### src/rtl/io_ready_check_pkg.sv
// Shared constants and the stage-1 record for the I/O ready check pipeline.
package io_ready_check_pkg;

  localparam int unsigned ADDR_WIDTH         = 10;
  localparam int unsigned PORT_BASE          = 1016;
  localparam int unsigned PORT_COUNT         = 8;
  localparam int unsigned PORT_COUNT_WIDTH   = 3;
  localparam int unsigned THREAD_COUNT       = 8;
  localparam int unsigned THREAD_COUNT_WIDTH = 3;
  localparam int unsigned PENDING_CYCLES     = 2;

  // Decoded operand as captured in stage 1, tagged with the owning thread.
  typedef struct packed {
    logic                          hit;
    logic [PORT_COUNT_WIDTH-1:0]   port_idx;
    logic                          cancel;
    logic [THREAD_COUNT_WIDTH-1:0] tag;
  } stage1_t;

endpackage

### src/rtl/io_port_pending.sv
// Per-port pending countdown: a lane is busy for Cycles cycles after it is loaded.
module io_port_pending #(
  parameter int unsigned Lanes  = 8,
  parameter int unsigned Cycles = 2
) (
  input  logic             clk_i,
  input  logic             rst_ni,
  input  logic [Lanes-1:0] load_i,
  output logic [Lanes-1:0] busy_o
);

  localparam int unsigned CntW = $clog2(Cycles + 1);

  logic [CntW-1:0] cnt_q [Lanes];
  logic [CntW-1:0] cnt_d [Lanes];

  // Load on consume, otherwise count down and hold at zero.
  always_comb begin
    for (int i = 0; i < int'(Lanes); i++) begin
      cnt_d[i]  = cnt_q[i];
      busy_o[i] = (cnt_q[i] != '0);
      if (load_i[i]) begin
        cnt_d[i] = CntW'(Cycles);
      end else if (cnt_q[i] != '0) begin
        cnt_d[i] = cnt_q[i] - CntW'(1);
      end
    end
  end

  // Counter registers, synchronous active-low clear.
  always_ff @(posedge clk_i) begin
    for (int i = 0; i < int'(Lanes); i++) begin
      if (!rst_ni) begin
        cnt_q[i] <= '0;
      end else begin
        cnt_q[i] <= cnt_d[i];
      end
    end
  end

endmodule

### src/rtl/io_ready_check.sv
// I/O ready check: decodes translated operand addresses against the read-port window,
// gates on port data-available and pending masks, and issues one-cycle consume pulses.
// Optional per-thread stall counters are built when IO_READY_STALL_COUNT_EN is defined.
module io_ready_check
  import io_ready_check_pkg::*;
(
  input  logic                          clock,
  input  logic                          reset_n,
  input  logic [ADDR_WIDTH-1:0]         offset_addr,
  input  logic                          addr_used,
  input  logic                          Cancel_current,
  input  logic [PORT_COUNT-1:0]         port_ready,
`ifdef IO_READY_STALL_COUNT_EN
  output logic [7:0]                    stall_count,
`endif
  output logic                          IO_Ready,
  output logic [PORT_COUNT-1:0]         port_read,
  output logic [THREAD_COUNT_WIDTH-1:0] thread_id
);

  logic [THREAD_COUNT_WIDTH-1:0] thr_q, thr_d;
  stage1_t                       s1_q, s1_d;
  logic                          io_ready_q, io_ready_d;
  logic [PORT_COUNT-1:0]         port_read_q, port_read_d;
  logic [THREAD_COUNT_WIDTH-1:0] thread_id_q, thread_id_d;
  logic [PORT_COUNT-1:0]         pend_busy;
  logic [ADDR_WIDTH:0]           rel;
  logic                          avail;

  // Stage 1: window decode; offsets below the base wrap to large values and miss.
  always_comb begin
    rel         = {1'b0, offset_addr} - (ADDR_WIDTH + 1)'(PORT_BASE);
    s1_d.hit    = addr_used & (rel < (ADDR_WIDTH + 1)'(PORT_COUNT));
    s1_d.port_idx = rel[PORT_COUNT_WIDTH-1:0];
    s1_d.cancel = Cancel_current;
    s1_d.tag    = thr_q;
    thr_d = (thr_q == THREAD_COUNT_WIDTH'(THREAD_COUNT - 1)) ? '0
                                                             : thr_q + THREAD_COUNT_WIDTH'(1);
  end

  // Stage 2: availability, ready and one-hot consume pulse.
  always_comb begin
    avail       = port_ready[s1_q.port_idx] & ~pend_busy[s1_q.port_idx];
    io_ready_d  = ~s1_q.hit | avail;
    port_read_d = '0;
    if (s1_q.hit && avail && !s1_q.cancel) begin
      port_read_d[s1_q.port_idx] = 1'b1;
    end
    thread_id_d = s1_q.tag;
  end

  // Pending mask is loaded on the same edge the consume pulse is registered.
  io_port_pending #(
    .Lanes  (PORT_COUNT),
    .Cycles (PENDING_CYCLES)
  ) u_pending (
    .clk_i  (clock),
    .rst_ni (reset_n),
    .load_i (port_read_d),
    .busy_o (pend_busy)
  );

  // Pipeline and output registers.
  always_ff @(posedge clock) begin
    if (!reset_n) begin
      thr_q       <= '0;
      s1_q        <= '0;
      io_ready_q  <= 1'b0;
      port_read_q <= '0;
      thread_id_q <= '0;
    end else begin
      thr_q       <= thr_d;
      s1_q        <= s1_d;
      io_ready_q  <= io_ready_d;
      port_read_q <= port_read_d;
      thread_id_q <= thread_id_d;
    end
  end

  assign IO_Ready  = io_ready_q;
  assign port_read = port_read_q;
  assign thread_id = thread_id_q;

`ifdef IO_READY_STALL_COUNT_EN
  logic [7:0] stall_q [THREAD_COUNT];
  logic [7:0] stall_d [THREAD_COUNT];
  logic [7:0] stall_count_q, stall_count_d;

  // Saturating per-thread stall count; cleared when the thread's I/O access proceeds.
  always_comb begin
    stall_d = stall_q;
    if (s1_q.hit && !avail && !s1_q.cancel) begin
      if (stall_q[s1_q.tag] != 8'hFF) begin
        stall_d[s1_q.tag] = stall_q[s1_q.tag] + 8'd1;
      end
    end else if (s1_q.hit && avail) begin
      stall_d[s1_q.tag] = 8'd0;
    end
    stall_count_d = stall_d[s1_q.tag];
  end

  // Stall counter registers.
  always_ff @(posedge clock) begin
    if (!reset_n) begin
      for (int i = 0; i < int'(THREAD_COUNT); i++) begin
        stall_q[i] <= 8'd0;
      end
      stall_count_q <= 8'd0;
    end else begin
      for (int i = 0; i < int'(THREAD_COUNT); i++) begin
        stall_q[i] <= stall_d[i];
      end
      stall_count_q <= stall_count_d;
    end
  end

  assign stall_count = stall_count_q;
`endif

endmodule
### config.mk
export PLATFORM = asap7
export DESIGN_NAME = io_ready_check
export DESIGN_NICKNAME = d
export VERILOG_FILES = /design/src/rtl/io_ready_check_pkg.sv /design/src/rtl/io_port_pending.sv /design/src/rtl/io_ready_check.sv
export SDC_FILE = /design/constraint.sdc
export NUM_CORES = 1
export LEC_CHECK = 0
export BUFFER_PORTS_ARGS = -buffer_cell BUFx4_ASAP7_75t_R
export CAP_MARGIN = 15
export CORE_UTILIZATION = 61
export CORNER = TC
export CTS_BUF_LIST = BUFx4_ASAP7_75t_R
export DETAILED_ROUTE_END_ITERATION = 7
export GPL_TIMING_DRIVEN = 0
export HOLD_SLACK_MARGIN = 10.0
export PLACE_DENSITY = 0.91
export SKIP_LAST_GASP = 1
export SYNTH_ARGS = -nofsm -noshare
export SYNTH_HDL_FRONTEND = slang
export SYNTH_SLANG_ARGS = --single-unit
### constraint.sdc
# times in ps, capacitances in fF
create_clock -name clock -period 407 [get_ports clock]
set_input_delay 20.35 -clock clock [delete_from_list [all_inputs] [get_ports clock]]
set_output_delay 20.35 -clock clock [all_outputs]
set_load 2 [all_outputs]
## Yosys cells after proc, flatten, opt, wreduce, memory -nomap -nowiden

Memory sizes are Yosys's and may differ from the RTL's.
Index checks and enable logic that the tools add are counted.

| storage, ports and cells | value |
|---|---|
| memories kept | 1 |
| bits in registers | 23 |
| output and inout bits | 12 |
| bits in writable memories | 16 |

| operators by class | value |
|---|---|
| reduce and logical (&&, ||, !) cells | 13 |
| equal/unequal tests | 1 |
| bitwise logic cells | 14 |
| $lt $le $gt $ge | 3 |
| muxes and demuxes | 33 |
| $add $sub $neg | 10 |

Memories:

| memory | depth | bits a word | rd ports | clocked after Yosys merged registers in | write ports | RTL line | source |
|---|---|---|---|---|---|---|---|
| u_pending.cnt_q | 8 | 2 | 8 | 0 | 8 | io_port_pending.sv:14 | `logic [CntW-1:0] cnt_q [Lanes];` |

Operator list:

| kind | count |
|---|---|
| $mux 2 | 24 |
| $reduce_bool 2->1 | 8 |
| $sub 2x1->2 const B | 8 |
| $lt 11x4->1 const B | 1 |
| $sub 10x10->11 const B | 1 |
| $or 1x1->1 | 9 |
| $mux 8 | 1 |
| $bmux 1 s3 | 2 |
| $mux 1 | 5 |
| $lt 3x4->1 const B | 1 |
| $add 3x1->3 const B | 1 |
| $demux 1 s3 | 1 |
| $eq 3x3->1 const B | 1 |
| $ge 3x1->1 const B | 1 |
| $logic_and 1x1->1 | 3 |
| $not 1->1 | 3 |
| $and 1x1->1 | 2 |
| $reduce_or 2->1 | 1 |
| $logic_not 1->1 | 1 |

## Logic depth before layout (Yosys ltp)

Gate-level depths: netlist (run 1).

| logic depth | value |
|---|---|
| depth after elaboration | 10 |
| gate-level depth with buffers | 7 |
| mapped depth without buffers | 5 |

## Cells and area by module

From an unflattened synthesis (run 1), not the netlist that was laid out.

| second synthesis, totals | value |
|---|---|
| cells, all modules | 185 |
| area total of the unflattened synthesis | 23.576 sq um |

By module, submodules not included:

| module | cells an instance | sequential area each (sq um) | area each (sq um) | times used |
|---|---|---|---|---|
| io_ready_check | 120 | 6.707 | 14.915 | 1 |
| io_port_pending | 65 | 4.666 | 8.661 | 1 |

## Least setup slack after synthesis (run 1)

No wires, ideal clock.

| timing path | value |
|---|---|
| path type | register to register |
| start | reg s1_q[6] in the netlist's numbering |
| end | reg io_ready_q (netlist: IO_Ready) |
| arrival | 223.4 ps |
| cell stages (with the launch flop) | 7 |
| required time | 389.2 ps |
| path slack | 165.7 ps |
| period minus slack after synthesis | 241.3 ps |
| path buffers | 1 |
| cell sequence | DFFHQNx1 -> INVx1 -> AND5x1 -> OR4x1 -> OA22x2 -> BUFx6f -> OA21x2 |

| on the way | value |
|---|---|
| cells in the longest elaborated chain, start to end | 5 |
| elaborated cells on any way between the ends | 7 |
| those cells by class | mux (4); bitwise (3) |

Ends and longest elaborated chain:

| item | RTL line | source |
|---|---|---|
| from (decl) | io_ready_check.sv:22 | `stage1_t s1_q, s1_d;` |
| from (signal assigned) | io_ready_check.sv:67 | `s1_q <= '0;` |
| from (signal assigned) | io_ready_check.sv:73 | `s1_q <= s1_d;` |
| $bmux 1 s3 | io_ready_check.sv:43 | `avail = port_ready[s1_q.port_idx] & ~pend_busy[s1_q.port_idx];` |
| $mux 1 (implied by the code) | io_ready_check.sv:43 |  |
| $not 1->1 | io_ready_check.sv:43 |  |
| $and 1x1->1 * | io_ready_check.sv:43 |  |
| $or 1x1->1 * | io_ready_check.sv:44 | `io_ready_d = ~s1_q.hit \| avail;` |
| to (signal assigned) | io_ready_check.sv:74 | `io_ready_q <= io_ready_d;` |
| to (decl) | io_ready_check.sv:23 | `logic io_ready_q, io_ready_d;` |

Every way passes the cells marked *; elsewhere a longest branch is shown, timed or not. The select of a mux whose other input is x is not followed.
A chain may end at the register's enable or synchronous reset.

## Worst setup path in the final report (run 1)

| timing path | value |
|---|---|
| start | reg s1_q[5] in the netlist's numbering |
| end | reg io_ready_q (netlist: IO_Ready) |

The elaborated chain is that of the path after synthesis.

==> results of run 1 <==
## kinds of logic (layout without fill, tap and decap cells)
| group | Yosys count | after routing | synth area share |
|---|---|---|---|
| DFF | 39 | 39 | 0.5217 |
| xor gates and xnor gates | 1 | 1 | 0.007358 |
| AOI/OAI and AO/OA | 19 | 19 | 0.09565 |
| buffers and inverters | 44 | 98 | 0.1070 |
| and+or+nand+nor | 65 | 65 | 0.2682 |
## final cells by class
| cell class | instances | area, um2 |
|---|---|---|
| fill | 135 | 5.570 |
| sequential | 39 | 11.37 |
| clock buffer | 7 | 0.7144 |
| tap | 42 | 1.225 |
| clock inverter | 1 | 0.05832 |
| timing repair buffer | 46 | 4.316 |
| multi-input combinational | 85 | 8.092 |
| buffer | 6 | 0.6561 |
| inverter | 38 | 1.677 |
## through the flow
| stage | hold slack, ps | instances |
|---|---|---|
| 6_report | 18.44 | 264 |
| 5_1_grt | 17.54 | 264 |
| 4_1_cts | 17.24 | 264 |
| 3_5_place_dp | 47.57 | 243 |
| 3_3_place_gp | 47.36 | 243 |
| 2_1_floorplan | 22.40 | 168 |
## flip-flops by register name, indices dropped and copies added, names as in the netlist
| name | flops |
|---|---|
| IO_Ready | 1 |
| port_read | 8 |
| s1_q | 5 |
| thr_q | 3 |
| thread_id | 3 |
| thread_id_d | 3 |
| u_pending.cnt_q | 16 |
## repair_timing
action	4_1_cts	5_1_grt
endpoints found under the hold margin	6	0
setup endpoints to repair	0	0
hold buffers	13	0
## routing by layer
metal / track usage / up-vias / part of all wire
M2: 0.1449 / 753 / 0.32
M7: 0 / - / 0
M1: - / 640 / -
M5: 0.04670 / 0 / 0.057
M4: 0.04850 / 21 / 0.13
M3: 0.1729 / 86 / 0.49
M6: 0 / 0 / 0
## where the power goes
part	internal (W)	switching (W)
Combinational	0.0000154	0.00000954
Clock	0.0000315	0.0000345
Sequential	0.000115	0.00000161
Total	0.000162	0.0000456
## placed cells by master, fill, tap and decap left out, types with 2 or more instances in the layout
cell / n
AND2x2: 28
AND3x1: 27
AND4x1: 4
AND5x1: 2
AO21x1: 10
AO32x1: 2
BUFx2: 16
BUFx4: 40
BUFx6f: 3
DFFHQNx1: 39
INVx1: 37
INVx2: 2
## how the worst min path moves through the flow
stage / start / to / slack, ps
6_report: offset_addr[8] / s1_q[7] / 18
5_1_grt: offset_addr[8] / s1_q[7] / 18
4_1_cts: offset_addr[8] / s1_q[7] / 17
3_5_place_dp: offset_addr[7] / s1_q[7] / 48
3_3_place_gp: offset_addr[7] / s1_q[7] / 47
2_1_floorplan: offset_addr[7] / s1_q[7] / 22
## worst max-delay path: cells and delay by family, from the launching register on
kind            cells  cell delay (ps)
compound gates      4              109
flops               1               67
simple gates        1               22
buf+inv             2               56
==> run metrics, run 1 <==
Power Dens Cells roughly 7400 nW/um2; worst path arrival time between 300 and 400 ps; clk root buf BUFx4; Min Clock Period, post-route 260.4 ps; CTS tree done; die height 7.977 um; post-CTS setup buffer count 0; Total Routing Usage GR 0.08344; master of the slowest instance on the critical path DFFHQNx1; M3 wire length 181 um; Synth area leader DFFHQNx1; Pleak 26.45 nW; peak supply drop 2194 uV; die width 7.977 um; Mapped Cells 168; largest net degree at the start of global routing 12; DR WL/cell 1.402 um; dpl ws 148.0 ps; Core Util, Final 0.8346; Synth warnings 1; Final #Nets 243; Synth cell types 23; number of CTS-inserted buffers 5; Commonest cells post-synth DFFHQNx1 (39), INVx1 (37), AND2x2 (28), AND3x1 (27), AO21x1 (10); Hold Path Cell Cnt 4; setup ws final 146.6 ps; worst path cell trace BUFx6f, AND2x2, AO21x1, AO22x1, OA22x2, BUFx6f, OA21x2; H-tree levels 2; count of input and output buffers 33; CTS sink cnt 39; insertion delay to the later sink of the worst-skew pair 55 ps; Final ANT Viol Nets 0; CTS clock-pin slew for the worst setup and hold paths between 20 and 25 ps; final instance area 28.11 um2; final wirelength about 370 um; die area 63.63 um2; I/O pins 34; hold crit path type primary input to flop; crit end category flop; wl on M2 around 120 um; via/cell ratio about 5.7; post-route DRC violation count 0; GP Congestion 0.5028; Synthesized Nets 190; total number of vias 1,500; Yosys top cell area share 0.5217; most common cell in the netlist DFFHQNx1; Max-slew headroom 0.8239; Mapped Area 21.80 um2; vias in the first global route 1,585; critical path type flop to flop; Initial Util 0.6472; setup violators final 0; FF-to-FF path depth 7; FF+latch count, synth 39; Crit path required time 459 ps; RSZ-0062 raised after global routing no; Power Total 0.0002075 W; grt total ovfl 0; Worst Skew 3.072 ps; first-pass GRT wire length 634 um; Pre-antenna DRT Iters 3; Final Max Tran Viols 0; outcome completed; Reg2Reg Setup Slack 147 ps; max_cap viols 0; mean area per synthesized cell around 0.13 um2; DR iter-0 viols 28; Clock Path Buffers 2; diode count 0; Core Region 33.68 um2; setup TNS 0 ps; Layout area overhead 28.96%; R2R Path Start s1_q[5]; Top cell by count, worst path BUFx6f; fmax 3.841 GHz; sequential share of the synthesized area 0.5217; asr flop ratio synth 0; share of layout cells above drive strength 1 0.4324; CP Launch Type flop; critical path peak fanout 10; fin crit share 0.6397; post-CTS sizing 0; dominant cells by area after synthesis DFFHQNx1 (52%), AND2x2 (11%), AND3x1 (11%), INVx1 (7.4%), AO21x1 (4.0%); M4 routed WL 47 um; HPWL reported at the end of detailed placement 279.2 um; placed cell area 26.39 um2; Hold Vio Cnt, Final 0; Main synth FF type DFFHQNx1; R2R Path End IO_Ready; CP peak stage delay approximately 67 ps; CP startpoint s1_q[5]; Worst Tran Pin Value 56.37 ps; end of the critical path IO_Ready; # rows 21
Note: power is estimated with default switching activity, not from simulation.
==> run 2, diff against run 1 <==
--- a/config.mk
+++ b/config.mk
@@ -7,13 +7,13 @@
 export LEC_CHECK = 0
 export BUFFER_PORTS_ARGS = -buffer_cell BUFx4_ASAP7_75t_R
 export CAP_MARGIN = 15
-export CORE_UTILIZATION = 61
+export CORE_UTILIZATION = 56
 export CORNER = TC
 export CTS_BUF_LIST = BUFx4_ASAP7_75t_R
 export DETAILED_ROUTE_END_ITERATION = 7
 export GPL_TIMING_DRIVEN = 0
 export HOLD_SLACK_MARGIN = 10.0
-export PLACE_DENSITY = 0.91
+export PLACE_DENSITY = 0.85
 export SKIP_LAST_GASP = 1
 export SYNTH_ARGS = -nofsm -noshare
 export SYNTH_HDL_FRONTEND = slang
==> constraint.sdc (replaced) <==
# times in ps, capacitances in fF
create_clock -name clock -period 248 [get_ports clock]
set_input_delay 12.4 -clock clock [delete_from_list [all_inputs] [get_ports clock]]
set_output_delay 12.4 -clock clock [all_outputs]
set_load 2 [all_outputs]
==> run 2 against run 1 <==
The flow now finishes with violations (setup timing). Clock-buffer cell count shrank 1. Critical path depth unchanged. Clock power increased by 45%. Wire length up 1.6%. Sequential power grew 64%. Non-clock buffer count increased by 3. Worst hold slack worse by 5.8 ps. Maximum frequency grew 2.9%. First-iteration DRC count up 86%. Cell count is 1.1% higher. Clock skew rose by 0.13 ps. Highest routed layer unchanged.
==> run metrics, run 2 (synthesis gave the netlist of run 1 again) <==
outcome finished, violations left; violated checks setup timing; Worst Tran Pin Value 58.09 ps (+1.720 ps); M4 global-route usage 0.03563 (-0.01287); fmax 3.951 GHz (+2.9%); M3 GRT Util 0.1601 (-0.01274); wl on M2 132 um (+10%); grt M2 use 0.1453 (+0.0004135); die area 67.86 um2 (+6.7%); H-tree levels 2 (unchanged); Final #Nets 246 (+1.2%); commonest non-fill, non-tap cell in the layout BUFx4; vias in the first global route 1,525 (-3.8%); CTS clock-pin slew for the worst setup and hold paths 21 ps (about the same); Power Dens Cells 11,690 nW/um2 (+58%); Worst Skew 3.203 ps (+0.1305 ps); M3 wire length 186 um (+2.8%); Pleak 26.83 nW (+1.4%); Most flops, register u_pending.cnt_q; die width 8.238 um (+3.3%); CTS sink cnt 39 (unchanged); hold crit path type primary input to flop; M4 routed WL 40 um (-15%); Hold Path Cell Cnt 4 (unchanged); largest net degree at the start of global routing 11 (-1); internal power 0.0002601 W (+61%); critical path type flop to flop; Pre-antenna DRT Iters 2 (-1); die height 8.238 um (+3.3%); post-route DRC violation count 0 (unchanged); peak supply drop 3863 uV (+76%); worst path arrival time 304 ps (-9 ps); crit end category flop; Final ANT Viol Nets 0 (unchanged); Cell Count, Final, Fillers Out 267 (+1.1%); clock power share 0.289 (-0.029); Hold Vio Cnt, Final 0 (unchanged); HPWL reported at the end of detailed placement 275.4 um (-1.4%); GP Congestion 0.4884 (-2.9%); Net Sw Frac 0.2152 (-0.004710); Min Clock Period, post-route 253.1 ps (-7.234 ps); # fillers 180 (+33%); P_sw 0.00007133 W (+56%); RSZ-0062 raised after global routing yes; Core Region 36.89 um2 (+9.5%); Sequential Power Share 0.579 (+0.017); diode count 0 (unchanged); count of input and output buffers 33 (unchanged); placed cell count 245 (+0.82%); Crit path required time 299 ps (-160 ps); Max-slew headroom 0.8185 (-0.005374); via/cell ratio 5.596 (-1.5%); max_cap viols 0 (unchanged); number of CTS-inserted buffers 5 (unchanged); Initial Util 0.5909 (-0.05627); insertion delay to the later sink of the worst-skew pair 54 ps (about the same); setup ws final -5.121 ps (-151.8 ps); share of layout cells above drive strength 1 0.4439 (+0.01151); grt total ovfl 0 (unchanged); combinational share of power 0.132 (+0.012); setup violators final 14 (+14); Top Usage Layer GRT M3; # rows 22 (+4.8%); dpl ws -13.65 ps (-161.7 ps); Total Routing Usage GR 0.07657 (-0.006878); CTS tree done; critical path peak fanout 10 (unchanged); I/O pins 34 (unchanged); FF-to-FF path depth 7 (unchanged); final wirelength 376 um (+1.6%); DR WL/cell 1.408 um (+0.48%); Layout area overhead 30.10%; first-pass GRT wire length 649 um (+2.4%); DR iter-0 viols 52 (+86%); total number of vias 1,494 (-0.40%); max reg flops 16 (unchanged); clk root buf BUFx4; Clock Path Buffers 2 (unchanged); CP Launch Type flop; fin crit share 1.021 (+0.3810); most frequent cells in the layout BUFx4 (39), DFFHQNx1 (38), INVx1 (36); Final Max Tran Viols 0 (unchanged)
==> run 2: stage by stage <==
step / setup TNS, ps / total power [W] / utilization / hold slack, ps / cell area [um2]
2_1_floorplan: 0 / 0.0002233 / - / 14.45 / 21.80
3_3_place_gp: -98.82 / 0.0002364 / 0.7170 / 39.44 / 26.45
3_5_place_dp: -111.6 / 0.0002369 / 0.7170 / 39.69 / 26.45
4_1_cts: -16.40 / 0.0003328 / 0.7688 / 10.69 / 28.36
5_1_grt: -121.1 / 0.0003402 / 0.7688 / 12.02 / 28.36
6_report: -31.13 / 0.0003315 / 0.7688 / 12.67 / 28.36
==> run 2: worst paths after layout <==
kind             startpoint            to  slack [ps]
min          offset_addr[8]       s1_q[7]          13
min reg2reg  thread_id_d[2]  thread_id[2]          58
max reg2reg         s1_q[5]      IO_Ready          -5
max                 s1_q[5]      IO_Ready          -5
==> run 2: timing repair <==
action                                 in CTS  in global routing
endpoints found under the hold margin       6                  0
setup buffers                               3                  0
resized for setup                           3                  0
hold buffers                               13                  0
setup endpoints to repair                  10                 16
pin swaps                                   3                  0
==> run 2: worst max-delay path, cell delays in order (launching register included) <==
cell	delay, ps
DFFHQNx1	66
BUFx6f	30
AND2x2	21
AO21x1	22
AO22x1	27
OA22x2	34
BUFx6f	24
OA21x2	24
==> run 2: power by group through the flow <==
stage	registers [W]	clock network (W)	logic, W
global route	0.000192	0.000102	0.0000458
global placement	0.000199	0	0.0000373
CTS	0.000192	0.0000973	0.0000436
floorplan	0.000199	0	0.0000245
detailed placement	0.000199	0	0.0000378
finish	0.000192	0.0000957	0.0000438
==> run 2: final cells by class <==
type	count	area [um2]	area share
timing repair buffer	49	4.578	0.1614
buffer	6	0.6561	0.02314
sequential	39	11.39	0.4015
inverter	38	1.691	0.05964
tap	44	1.283	0.04524
clock buffer	6	0.6124	0.02159
multi-input combinational	85	8.150	0.2874
==> run 2: per-layer routing <==
metal / share of wire / vias to the layer above
M1: - / 644
M2: 0.35 / 752
M3: 0.49 / 81
M4: 0.11 / 17
M5: 0.043 / 0
M6: 0 / 0
M7: 0 / -
==> run 3, diff against run 2 <==
--- a/config.mk
+++ b/config.mk
@@ -11,9 +11,8 @@
 export CORNER = TC
 export CTS_BUF_LIST = BUFx4_ASAP7_75t_R
 export DETAILED_ROUTE_END_ITERATION = 7
-export GPL_TIMING_DRIVEN = 0
 export HOLD_SLACK_MARGIN = 10.0
-export PLACE_DENSITY = 0.85
+export PLACE_DENSITY = 0.92
 export SKIP_LAST_GASP = 1
 export SYNTH_ARGS = -nofsm -noshare
 export SYNTH_HDL_FRONTEND = slang
==> run 3 against run 2 <==
The flow now finishes without violations. Utilization rose by 0.32 points. Combinational power fell by 5.0%. Clock power rose by 14%. Die area did not move. Cell count rose by 0.75%. Clock-buffer cell count rose by 1. Wire length fell by 1.1%. Clock skew rose by 0.15 ps. Non-clock buffer count fell by 3. Largest power group unchanged. Highest routed layer unchanged.
==> run metrics, run 3 (synthesis gave the netlist of run 1 again) <==
outcome completed; CTS clock-pin slew for the worst setup and hold paths 21 ps (about the same); CTS sink cnt 39 (unchanged); Initial Util 0.5909 (unchanged); final instance area 28.47 um2 (+0.41%); Max-slew headroom 0.7819 (-0.03661); die width 8.238 um (unchanged); I/O pins 34 (unchanged); Hold Vio Cnt, Final 0 (unchanged); final wirelength 372 um (-1.1%); Core Region 36.89 um2 (unchanged); GP Congestion 0.4925 (+0.84%); vias in the first global route 1,526 (+0.066%); fin crit share 0.9954 (-0.02522); hold crit path type primary input to flop; Final #Nets 246 (unchanged); die height 8.238 um (unchanged); # fillers 154 (-14%); Total Routing Usage GR 0.07260 (-0.003962); insertion delay to the later sink of the worst-skew pair 56 ps (+2 ps); FF-to-FF path depth 5 (-2); Min Clock Period, post-route 246.9 ps (-6.254 ps); CP Launch Type flop; largest net degree at the start of global routing 32 (+21); clk root buf BUFx4; DR iter-0 viols 61 (+17%); Crit path required time 300 ps (about the same); Clock Path Buffers 2 (unchanged); count of input and output buffers 33 (unchanged); Reg2Reg Setup Slack 1 ps (+6 ps); Worst Tran Pin Value 69.80 ps (+11.71 ps); number of CTS-inserted buffers 5 (unchanged); critical path peak fanout 5 (-5); die area 67.86 um2 (unchanged); most frequent cells in the layout BUFx4 (40), DFFHQNx1 (38), INVx1 (37); Hold Path Cell Cnt 4 (unchanged); setup ws final 1.133 ps (+6.254 ps); Final ANT Viol Nets 0 (unchanged); Pre-antenna DRT Iters 3 (+1); Power Dens Cells 12,020 nW/um2 (+2.8%); placed cell area 26.14 um2 (-1.2%); worst path arrival time 299 ps (-5 ps); peak supply drop 3773 uV (-2.3%); total number of vias 1,496 (+0.13%); # rows 22 (unchanged); Final Max Tran Viols 0 (unchanged); H-tree levels 2 (unchanged); Layout area overhead 30.64%; CTS tree done; grt total ovfl 0 (unchanged); share of layout cells above drive strength 1 0.4489 (+0.004943); diode count 0 (unchanged); via/cell ratio 5.561 (-0.61%); HPWL reported at the end of detailed placement 257.9 um (-6.4%); dpl ws -8.485 ps (+5.166 ps); critical path type flop to flop; post-route DRC violation count 0 (unchanged); Pleak 26.87 nW (+0.16%); crit end category flop; max reg flops 16 (unchanged); commonest non-fill, non-tap cell in the layout BUFx4; fmax 4.051 GHz (+2.5%); Worst Skew 3.356 ps (+0.1539 ps); setup violators final 0 (-14); DR WL/cell 1.383 um (-1.8%); first-pass GRT wire length 611 um (-5.9%); RSZ-0062 raised after global routing yes; max_cap viols 0 (unchanged); Most flops, register u_pending.cnt_q
==> run 3: cell count changes in the layout (fill, tap and decap cells not counted), sizes merged <==
| cell | previous run | this run |
|---|---|---|
| BUF | 61 | 59 |
| INV | 38 | 40 |
| OA22 | 1 | 3 |
==> run 3: per-stage QoR <==
step	hold WS [ps]	utilization	setup TNS [ps]	power, W	std cells
finish	15.18	0.7719	0	0.0003421	269
global route	13.33	0.7719	-2.107	0.0003502	269
CTS	14.91	0.7593	0	0.0003400	265
detailed placement	40.05	0.7087	-11.17	0.0002335	243
global placement	39.41	0.7087	-0.7227	0.0002326	243
floorplan	14.45	-	0	0.0002233	168
==> run 3: path summary, 6_finish.rpt <==
| check | endpoint | startpoint |
|---|---|---|
| max | u_pending.cnt_q[2][1] | s1_q[5] |
| min | s1_q[5] | offset_addr[1] |
| max reg2reg | u_pending.cnt_q[2][1] | s1_q[5] |
| min reg2reg | thread_id[2] | thread_id_d[2] |
==> run 3: area by class of cell <==
type | instances | area [um2] | area share
clock buffer | 7 | 0.7144 | 0.02509
multi-input combinational | 87 | 8.398 | 0.2949
tap | 44 | 1.283 | 0.04506
timing repair inverter | 1 | 0.04374 | 0.001536
timing repair buffer | 52 | 4.884 | 0.1715
sequential | 39 | 11.39 | 0.3999
inverter | 38 | 1.706 | 0.05991
clock inverter | 1 | 0.05832 | 0.002048
==> run 3: where the power goes <==
group | switching, W | internal [W]
sequential | 0.00000278 | 0.000189
combinational | 0.0000164 | 0.0000252
clock | 0.0000573 | 0.0000516
==> run 3: per-layer routing <==
layer  wire length [um]  GRT usage
M7                    0          0
M6                    0          0
M5                   20    0.04253
M4                   43    0.04238
M3                  187     0.1454
M2                  121     0.1279
==> run 3: repair_timing <==
item / 4_1_cts / 5_1_grt
cloned: 1 / 3
setup buffers: 0 / 1
pin swaps: 1 / 1
endpoints found under the hold margin: 5 / 0
endpoints found under the setup margin: 3 / 2
hold buffers: 13 / 0
gates resized for setup: 0 / 5
==> run 3: critical path, cell delays in order, from the launching register on <==
cell	delay (ps)
DFFHQNx2	74
AND2x2	31
AO32x1	30
AO221x1	38
OA22x2	36
AO32x1	33
